## config.mk

```make
export PLATFORM = asap7
export DESIGN_NAME = phy_tx_serializer
export DESIGN_NICKNAME = d
export VERILOG_FILES = /design/src/rtl/phy_pkg.sv /design/src/rtl/lane_serializer.sv /design/src/rtl/phy_tx_serializer.sv
export SDC_FILE = /design/constraint.sdc
export NUM_CORES = 1
export LEC_CHECK = 0
export BUFFER_PORTS_ARGS = -buffer_cell BUFx2_ASAP7_75t_R
export CAP_MARGIN = 20
export CORE_MARGIN = 1
export CORE_UTILIZATION = 55
export CORNER = WC
export CTS_BUF_LIST = BUFx8_ASAP7_75t_R
export DETAILED_ROUTE_END_ITERATION = 8
export PLACE_DENSITY = 0.8
export SLEW_MARGIN = 20
export SYNTH_ARGS = -nofsm -noshare
export SYNTH_HDL_FRONTEND = slang
export SYNTH_HIERARCHICAL = 1
export SYNTH_MINIMUM_KEEP_SIZE = 0
export SYNTH_SLANG_ARGS = --single-unit
```

## constraint.sdc

```tcl
# times in ps, capacitances in fF
create_clock -name clk_32f -period 470 [get_ports clk_32f]
set_clock_uncertainty 20 [all_clocks]
set_input_delay 47 -clock clk_32f [delete_from_list [all_inputs] [get_ports clk_32f]]
set_output_delay 47 -clock clk_32f [all_outputs]
set_load 2 [all_outputs]
```

## src/rtl/phy_pkg.sv

```systemverilog
// Shared PHY definitions: slot geometry, COM symbol, lane striping and FSM encoding.
// Used by both the transmit serializer and the receive deserializer.
package phy_pkg;

  localparam logic [7:0] COM_SYMBOL = 8'hBC;
  localparam int         SLOT_BITS  = 16;
  localparam int         NUM_LANES  = 2;
  localparam int         CNT_W      = 4;

  localparam logic [SLOT_BITS-1:0] COM_LANE = {COM_SYMBOL, COM_SYMBOL};
  localparam logic [CNT_W-1:0]     CNT_LAST = CNT_W'(SLOT_BITS - 1);

  typedef enum logic {
    ST_SYNC   = 1'b0,
    ST_ACTIVE = 1'b1
  } phy_state_e;

  // Lane 0 carries B3 then B1, lane 1 carries B2 then B0.
  function automatic logic [SLOT_BITS-1:0] lane_bytes(input logic [31:0] word, input int lane);
    logic [31:0] hi;
    logic [31:0] lo;
    hi = word >> (24 - 8 * lane);
    lo = word >> (8 - 8 * lane);
    return {hi[7:0], lo[7:0]};
  endfunction

endpackage

```

## src/rtl/lane_serializer.sv

```systemverilog
// One serial lane: parallel load of a slot word, then MSB-first shift-out.
// Output is bit W-1 of the register, so a load shows its MSB the very next cycle.
module lane_serializer #(
  parameter int W = 16
) (
  input  logic         clk,
  input  logic         rst,
  input  logic         load,
  input  logic [W-1:0] load_val,
  output logic         ser_out
);

  logic [W-1:0] sr;

  always_ff @(posedge clk or posedge rst) begin
    if (rst)       sr <= '0;
    else if (load) sr <= load_val;
    else           sr <= {sr[W-2:0], 1'b0};
  end

  assign ser_out = sr[W-1];

endmodule

```

## src/rtl/phy_tx_serializer.sv

```systemverilog
// Two-lane slot serializer: COM-only sync preamble after reset, then one
// 32-bit user word or one COM idle fill per 16-cycle slot.
module phy_tx_serializer
  import phy_pkg::*;
#(
  parameter int SYNC_SLOTS = 4
) (
  input  logic        clk_32f,
  input  logic        reset,
  input  logic [31:0] data_in,
  input  logic        valid_in,
  output logic        ready_out,
  output logic        data_out_0,
  output logic        data_out_1,
  output logic        data_slot_out
);

  localparam logic [3:0] SYNC_LAST = 4'(SYNC_SLOTS - 1);

  logic [CNT_W-1:0] cnt;
  logic [3:0]       sync_cnt;
  phy_state_e       state;
  logic             slot_load;
  logic             accept;

  logic [NUM_LANES-1:0][SLOT_BITS-1:0] load_val;
  logic [NUM_LANES-1:0]                ser;

  assign slot_load = (cnt == CNT_LAST);
  // Depends only on registers so the sender can never form a combinational loop.
  assign ready_out = (state == ST_ACTIVE) && slot_load;
  assign accept    = valid_in && ready_out;

  always_ff @(posedge clk_32f or posedge reset) begin
    if (reset) begin
      cnt           <= CNT_LAST;
      sync_cnt      <= '0;
      state         <= ST_SYNC;
      data_slot_out <= 1'b0;
    end else begin
      cnt <= cnt + 1'b1;
      if (slot_load) begin
        data_slot_out <= accept;
        if (state == ST_SYNC) begin
          // The slot loaded at this edge is the last preamble slot.
          if (sync_cnt == SYNC_LAST) state    <= ST_ACTIVE;
          else                       sync_cnt <= sync_cnt + 1'b1;
        end
      end
    end
  end

  for (genvar l = 0; l < NUM_LANES; l++) begin : g_lane
    assign load_val[l] = accept ? lane_bytes(data_in, l) : COM_LANE;

    lane_serializer #(.W(SLOT_BITS)) u_lane (
      .clk      (clk_32f),
      .rst      (reset),
      .load     (slot_load),
      .load_val (load_val[l]),
      .ser_out  (ser[l])
    );
  end

  assign data_out_0 = ser[0];
  assign data_out_1 = ser[1];

endmodule

```

==> flow_summary.json, run 1 <==
{
  "cts.sinks": 42,
  "drive_above_1_share": 0.393,
  "cts.reportedPaths.clkPinSlew_ps": 22,
  "grt_pass1_wl_um": 760,
  "cp_max_fo": 21,
  "slowest_stage": "DFFASRHQNx1",
  "grt_pass1_vias": 1748,
  "start_util": 0.567,
  "core_area_um2": 50.4,
  "wl_m4_um": 49,
  "antenna_cells": 0,
  "leakage_uw": 0.410,
  "ioPinCount": 39,
  "ys_seq_area_frac": 0.557,
  "postCtsSetupRepairBufs": 0,
  "grt_util_all_layers": 0.0712,
  "htreeDepth": 2,
  "grt_remaining_overflow": 0,
  "dp_hpwl_um": 321,
  "drv_slew": 0,
  "cts_resized": 0,
  "clk_path_buf_depth": 2,
  "wire_per_inst_um": 1.40,
  "vias": 1790,
  "nets": 301,
  "whs_path_depth": 3,
  "cts-root-buf": "BUFx8",
  "hold_violations": 0,
  "seqPwrFrac": 0.433,
  "ff2ff_path_depth": 5,
  "power.internal_uw": 108,
  "die_area_um2": 84.8,
  "port_buffers": 38,
  "die_y_um": 9.21,
  "fp.dieW_um": 9.21,
  "drt_pass1_iterations": 3,
  "tns_ps": 0,
  "p_per_area_mw_per_mm2": 3860,
  "grt_max_degree": 22,
  "synth_ff_type": "DFFASRHQNx1",
  "syn_area_um2": 28.6,
  "numCtsBuffers": 5,
  "place_congestion": 0.499,
  "worst-setup-path-type": "reg -> reg",
  "wirelength_um": 448,
  "fin_crit_ps": 430,
  "cts_tree": "done",
  "synth_warnings": 34,
  "power_switching_uw": 30.2,
  "setup_viol": 0,
  "async_reset_ff_frac": 1.00,
  "fin_crit_sh": 0.914,
  "viasPerCell": 5.61,
  "clk_latency_ps": 67,
  "hold_start": "data_in[0]",
  "syn-instance-count": 183,
  "regToRegStartpoint": "cnt[1]",
  "areaGrowthSynthToFinish_pct": 25.6,
  "status": "finished clean",
  "relSlewSlack": 0.311,
  "placementRows": 26,
  "startpoint": "cnt[1]",
  "worst_slew_pin_slew_ps": 220,
  "p_clk_frac": 0.511,
  "cp_data_required_time_ps": 511,
  "swShare": 0.218,
  "ant_nets": 0,
  "ir_worst_vdd_mv": 1.27,
  "cp_cell_sequence": "OR4x2, INVx3, BUFx2, NOR2x1, AO21x1",
  "combPwrFrac": 0.056,
  "maxCapViolations": 0,
  "grt_setup_unrepaired": "false",
  "drc": 0,
  "drt-m2-wl_um": 165,
  "synth.avg_cell_area_um2": 0.156,
  "m3_length_um": 209,
  "max_freq_mhz": 2330,
  "hp-class": "in -> reg",
  "ys_seq_elements": 42,
  "start_kind": "flip-flop",
  "arrival_ps": 470,
  "ys_types": 23,
  "end_kind": "flip-flop",
  "drtIter0Drc": 55,
  "finalPower_uw": 138,
  "hold_buffers": 1,
  "critPathMaxStageDelay_ps": 111
}
cells by family after synthesis:
logic type | share of synthesized area
AND/OR/NAND/NOR | 0.244
flip-flops | 0.557
AO/OA/AOI/OAI | 0.114
buffers and inverters | 0.0510
XOR/XNOR | 0.0286
other | 0.00459
metrics by stage:
step	cell area, um^2	util	hold slack, ps	std cells	worst slack [ps]
after floorplan	30.3	-	35.1	222	47.2
after global placement	34.4	0.683	66.8	310	50.7
after detailed placement	34.4	0.683	68.3	310	43.6
after CTS	35.9	0.712	13.7	319	42.8
after global routing	35.9	0.712	11.6	319	29.7
final	35.9	0.712	14.3	319	40.5
cells in the mapped netlist, types with 2 or more instances:
master,count,share of area
OR4x2,3,0.012
NAND2x1,2,0.0061
OA21x2,2,0.0071
TIEHIx1,3,0.0046
OR3x1,3,0.0092
BUFx6f,2,0.010
BUFx4f,2,0.0082
NOR2x1,30,0.092
OR2x2,22,0.067
AO21x1,30,0.092
AND2x2,17,0.052
BUFx2,3,0.0077
XOR2x2,3,0.017
INVx3,2,0.0051
INVx1,9,0.014
DFFASRHQNx1,42,0.56
BUFx3,2,0.0061
sequential cells by signal, summed over array words and instances, names as in the netlist:
signal,count
cnt,4
g_lane.u_lane/sr,32
state,1
sync_cnt,4
data_slot_out,1
path summary, 6_finish.rpt:
kind,end,slack [ps]
setup / recovery,g_lane[1].u_lane/sr[9],40
hold / removal,g_lane[1].u_lane/sr[0],14
setup reg to reg,g_lane[1].u_lane/sr[9],40
hold reg to reg,sync_cnt[3],68
max in group asynchronous,cnt[3],333
min in group asynchronous,data_slot_out,21
cells in the final DEF (no fill, tap or decap), drive strengths merged, types with 2 or more instances in the layout:
cell       netlist  routed
OR3              3       3
AO21            30      30
NOR2            30      30
TIEHI            3      42
XOR2             4       4
AND2            17      17
OA21             2       2
OR4              3       3
BUF              9      54
DFFASRHQN       42      42
INV             11      11
OR2             22      22
NAND2            2       2
critical path, delay by kind of cell, from the launching register on:
| kind | cells | cell delay (ps) |
|---|---|---|
| AND/OR/NAND/NOR | 2 | 121 |
| AO/OA/AOI/OAI | 1 | 35 |
| flip-flops | 1 | 111 |
| buffers and inverters | 2 | 132 |
power by group through the flow:
stage | Sequential, uW | Clock, uW | Combinational, uW
final | 59.9 | 70.7 | 7.75
after global routing | 59.9 | 74.9 | 8.30
after CTS | 59.9 | 72.1 | 7.69
after detailed placement | 61.2 | 0 | 7.57
after global placement | 61.2 | 0 | 7.54
after floorplan | 61.2 | 0 | 3.46
metal layers:
layer | track usage | share of wire | vias up
M4 | 0.0295 | 0.11 | 27
M1 | - | - | 694
M6 | 0 | 0 | 0
M7 | 0 | 0 | -
M5 | 0.0333 | 0.054 | 0
M3 | 0.130 | 0.47 | 109
M2 | 0.160 | 0.37 | 960
area by class of cell:
type                       instances  area (um^2)
clock buffer                       8         1.40
fill                             280         14.5
inverter                          11        0.569
multi-input combinational        118         11.1
sequential                        42         15.9
tap                               52         1.52
tie                               42         1.84
timing repair buffer              46         3.59
(Power assumes the default switching activity.)
==> inputs of run 2 (changes only) <==
--- a/config.mk
+++ b/config.mk
@@ -12,7 +12,7 @@
 export CORNER = WC
 export CTS_BUF_LIST = BUFx8_ASAP7_75t_R
 export DETAILED_ROUTE_END_ITERATION = 8
-export PLACE_DENSITY = 0.8
+export PLACE_DENSITY = 0.88
 export SLEW_MARGIN = 20
 export SYNTH_ARGS = -nofsm -noshare
 export SYNTH_HDL_FRONTEND = slang
==> run 2 against run 1 <==
  * Power down 5.9%
  * Register-to-register slack worse by 10 ps
  * Final cell count down 1.3%
  * Largest cell class unchanged
  * Highest routed layer unchanged
==> flow_summary.json, run 2 (synthesis results as in run 1) <==
{
  "ioPinCount": 39,
  "m3_length_um": 217,
  "leakage_uw": 0.393,
  "placementRows": 26,
  "clk_path_buf_depth": 2,
  "cts_tree": "done",
  "worst_slew_pin_slew_ps": 222,
  "cp_top_family": "buffers and inverters",
  "final_core_util": 0.701,
  "final_cells": 315,
  "fin_crit_sh": 0.935,
  "worst-setup-path-type": "reg -> reg",
  "drive_above_1_share": 0.384,
  "ant_nets": 0,
  "grt_pass1_wl_um": 756,
  "cts.sinks": 42,
  "drtIter0Drc": 58,
  "grt_max_degree": 21,
  "core_area_um2": 50.4,
  "cts-root-buf": "BUFx8",
  "arrival_ps": 481,
  "top_register": "g_lane.u_lane/sr",
  "dp_hpwl_um": 327,
  "drc": 0,
  "grt_remaining_overflow": 0,
  "largest_register_ff_count": 32,
  "slowest_stage": "DFFASRHQNx1",
  "cp_cell_sequence": "OR4x2, INVx3, BUFx3, NOR2x1, AO21x1",
  "nets": 297,
  "hold_violations": 0,
  "wire_per_inst_um": 1.45,
  "relSlewSlack": 0.305,
  "wirelength_um": 456,
  "htreeDepth": 2,
  "place_congestion": 0.503,
  "grt_setup_unrepaired": "false",
  "cp_max_fo": 17,
  "crit_buf_inv": 2,
  "areaGrowthSynthToFinish_pct": 23.6,
  "drt-m2-wl_um": 163,
  "maxCapViolations": 0,
  "cts.reportedPaths.clkPinSlew_ps": 24,
  "max_freq_mhz": 2280,
  "grt_util_all_layers": 0.0698,
  "grt_pass1_vias": 1806,
  "antenna_cells": 0,
  "numCtsBuffers": 5,
  "cp_data_required_time_ps": 511,
  "drt_pass1_iterations": 4,
  "end_kind": "flip-flop",
  "regToRegStartpoint": "cnt[0]",
  "critPathMaxStageDelay_ps": 119,
  "drv_slew": 0,
  "final_cell_area_um2": 35.3,
  "status": "finished clean",
  "die_area_um2": 84.8,
  "cts_resized": 0,
  "tns_ps": 0,
  "fin_crit_ps": 440,
  "most-common-layout-cells": "42 x DFFASRHQNx1, 42 x TIEHIx1, 39 x BUFx2",
  "reg_top3": "g_lane.u_lane/sr (32), cnt (4), sync_cnt (4)",
  "viasPerCell": 5.64,
  "hold_start": "data_in[0]",
  "clk_latency_ps": 68,
  "fp.dieW_um": 9.21,
  "vias": 1778,
  "setup_viol": 0,
  "start_kind": "flip-flop",
  "ir_worst_vdd_mv": 2.07,
  "startpoint": "cnt[0]",
  "dr.max_layer_used": "M5",
  "placed_cell_area_um2": 34.1,
  "wl_m4_um": 38,
  "finalPower_uw": 130,
  "p_per_area_mw_per_mm2": 3680,
  "hp-class": "in -> reg",
  "dp.cells": 306,
  "port_buffers": 38,
  "start_util": 0.567,
  "die_y_um": 9.21
}
[run 2: cell count changes in the layout (fill, tap and decap cells not counted), sizes merged]
cell  change
BUF       -6
INV       +2
[run 2: worst min-delay path, cell delays in order]
cell    delay (ps)
BUFx2           23
AND2x2          28
AND2x2          27
[run 2: metal layers]
metal,vias up,GRT usage
M3,112,0.131
M5,0,0.0427
M4,33,0.0219
M7,-,0
M6,0,0
M1,686,-
M2,947,0.150
[run 2: final cells by class]
type,instances,area [um^2]
clock buffers,6,1.05
clock inverters,2,0.146
fillers,261,15.1
inverters,11,0.569
multi-input cells,118,11.1
flip-flops and latches,42,15.9
well taps,52,1.52
tie cells,42,1.84
repair buffers,42,3.22
[run 2: timing repair]
action / CTS / global route
hold buffers: 1 / 0
hold endpoints to repair: 6 / 0
setup buffers: 0 / 0
[run 2: power breakdown]
| part | total, uW | leakage [uW] | internal (uW) | switching (uW) |
|---|---|---|---|---|
| clock | 62.5 | 0.0219 | 35.2 | 27.2 |
| combinational | 7.79 | 0.267 | 3.02 | 4.51 |
| sequential | 59.9 | 0.104 | 59.8 | 0 |
[run 2: stage by stage]
step                      hold slack (ps)  setup slack [ps]
after floorplan                      35.1              47.2
after global placement               66.7              41.2
after detailed placement             66.9              36.5
after CTS                            13.4              34.2
after global routing                 13.4              21.9
final                                14.1              30.5
[run 2: final timing paths]
path                       slack [ps]  depth (start not counted)                       to
min                                14                          3   g_lane[1].u_lane/sr[0]
max                                30                          5  g_lane[1].u_lane/sr[12]
max in group asynchronous         334                          3                   cnt[3]
max reg2reg                        30                          5  g_lane[1].u_lane/sr[12]
min reg2reg                        67                          1              sync_cnt[3]
min in group asynchronous          19                          3            data_slot_out
==> inputs of run 3 (changes only) <==
--- a/config.mk
+++ b/config.mk
@@ -13,7 +13,8 @@
 export CTS_BUF_LIST = BUFx8_ASAP7_75t_R
 export DETAILED_ROUTE_END_ITERATION = 8
 export PLACE_DENSITY = 0.88
-export SLEW_MARGIN = 20
+export REMOVE_ABC_BUFFERS = 1
+export SLEW_MARGIN = 5
 export SYNTH_ARGS = -nofsm -noshare
 export SYNTH_HDL_FRONTEND = slang
 export SYNTH_HIERARCHICAL = 1
==> run 3 against run 2 <==
  * Register-to-register slack gained 2 ps
  * Sequential share of layout area grew 0.074 points
  * Hold slack is essentially flat
==> flow_summary.json, run 3 (synthesis results as in run 1) <==
{
  "status": "finished clean",
  "fill_cells": 268,
  "maxCapViolations": 0,
  "clk_latency_ps": 68,
  "placed_cell_area_um2": 34.0,
  "leakage_uw": 0.391,
  "nets": 297,
  "cp_cell_sequence": "OR3x1, OR3x1, OR2x2, AO21x1",
  "wire_per_inst_um": 1.46,
  "finalPower_uw": 129,
  "p_per_area_mw_per_mm2": 3650,
  "relSlewSlack": 0.328,
  "final_cell_area_um2": 35.3,
  "multi_input_area_um2": 11.1,
  "grt_remaining_overflow": 0,
  "cts_tree": "done",
  "grt_pass1_vias": 1755,
  "largest_register_ff_count": 32,
  "ant_nets": 0,
  "die_y_um": 9.21,
  "postCtsSetupRepairBufs": 0,
  "viasPerCell": 5.60,
  "hp-class": "in -> reg",
  "final_cells": 315,
  "grt_util_all_layers": 0.0708,
  "crit_buf_inv": 0,
  "wl_m4_um": 38,
  "end_kind": "flip-flop",
  "numCtsBuffers": 5,
  "placementRows": 26,
  "start_util": 0.567,
  "areaGrowthSynthToFinish_pct": 23.4,
  "grt_max_degree": 23,
  "hold_buffers": 1,
  "cts.reportedPaths.clkPinSlew_ps": 23,
  "worst_slew_pin_slew_ps": 215,
  "worst-setup-path-type": "reg -> reg",
  "reg_top3": "g_lane.u_lane/sr (32), cnt (4), sync_cnt (4)",
  "drt_pass1_iterations": 4,
  "core_area_um2": 50.4,
  "ioPinCount": 39,
  "finalHoldWorstSlack_ps": 14.1,
  "slowest_stage": "DFFASRHQNx1",
  "ir_worst_vdd_mv": 1.07,
  "cts-root-buf": "BUFx8",
  "drtIter0Drc": 20,
  "vias": 1764,
  "dp_hpwl_um": 338,
  "cts_resized": 0,
  "cts.sinks": 42,
  "max_freq_mhz": 2290,
  "fp.dieW_um": 9.21,
  "drc": 0,
  "top_register": "g_lane.u_lane/sr",
  "clk_path_buf_depth": 2,
  "register_area_um2": 15.9,
  "m3_length_um": 217,
  "grt_setup_unrepaired": "false",
  "cp_common_cell": "OR3x1",
  "drv_slew": 0,
  "most-common-layout-cells": "42 x DFFASRHQNx1, 42 x TIEHIx1, 40 x BUFx2",
  "antenna_cells": 0,
  "fin_crit_sh": 0.930,
  "dp.cells": 306,
  "drive_above_1_share": 0.380,
  "final_core_util": 0.700,
  "cp_top_family": "simple AND/OR/NAND/NOR gates",
  "start_kind": "flip-flop",
  "wirelength_um": 459,
  "cp_data_required_time_ps": 510,
  "setup_viol": 0,
  "port_buffers": 38,
  "cp_max_fo": 20,
  "place_congestion": 0.506,
  "hold_violations": 0,
  "die_area_um2": 84.8,
  "fin_crit_ps": 437,
  "drt-m2-wl_um": 177,
  "critPathMaxStageDelay_ps": 118,
  "htreeDepth": 2,
  "arrival_ps": 477,
  "grt_pass1_wl_um": 766
}
-- run 3: cell count changes in the layout (fill, tap and decap cells not counted) --
cell / before / now
INVx2: 0 / 1
BUFx3: 1 / 0
INVx3: 5 / 3
BUFx2: 39 / 40
INVx1: 8 / 9
-- run 3: report_power, final --
part	switching [uW]	leakage, uW	total, uW	internal [uW]
Sequential	0	0.104	59.9	59.8
Combinational	4.57	0.266	7.85	3.02
Clock	26.4	0.0209	61.0	34.6
Total	30.9	0.391	129	97.4
-- run 3: area by class of cell --
type / count / share of cell area
tie cells: 42 / 0.0521
multi-input cells: 118 / 0.314
clock inverters: 2 / 0.00289
inverters: 11 / 0.0161
flip-flops and latches: 42 / 0.451
clock buffers: 6 / 0.0298
well taps: 52 / 0.0430
repair buffers: 42 / 0.0909
-- run 3: final timing paths --
path,from,to,slack (ps),depth (start not counted)
worst max-delay path,cnt[0],g_lane[0].u_lane/sr[13],33,4
max in group asynchronous,reset,cnt[3],325,3
worst min register to register,sync_cnt[3],sync_cnt[3],68,1
min in group asynchronous,reset,sync_cnt[2],26,3
worst max register to register,cnt[0],g_lane[0].u_lane/sr[13],33,4
worst min-delay path,data_in[8],g_lane[0].u_lane/sr[0],14,3
-- run 3: tightest hold or removal path, delay by kind of cell --
family / cells / cell delay (ps)
simple gates: 2 / 55
buf+inv: 1 / 23
-- run 3: metal layers --
| metal | vias to the layer above | track usage | share of wire |
|---|---|---|---|
| M1 | 686 | - | - |
| M2 | 956 | 0.159 | 0.39 |
| M3 | 95 | 0.130 | 0.47 |
| M4 | 27 | 0.0285 | 0.083 |
| M5 | 0 | 0.0333 | 0.054 |
| M6 | 0 | 0 | 0 |
| M7 | - | 0 | 0 |
-- run 3: stage by stage --
stage               TNS, ps  setup WS (ps)
floorplan             -6673           -221
global placement          0           45.8
detailed placement        0           36.0
CTS                       0           32.1
global route              0           22.8
finish                    0           32.9
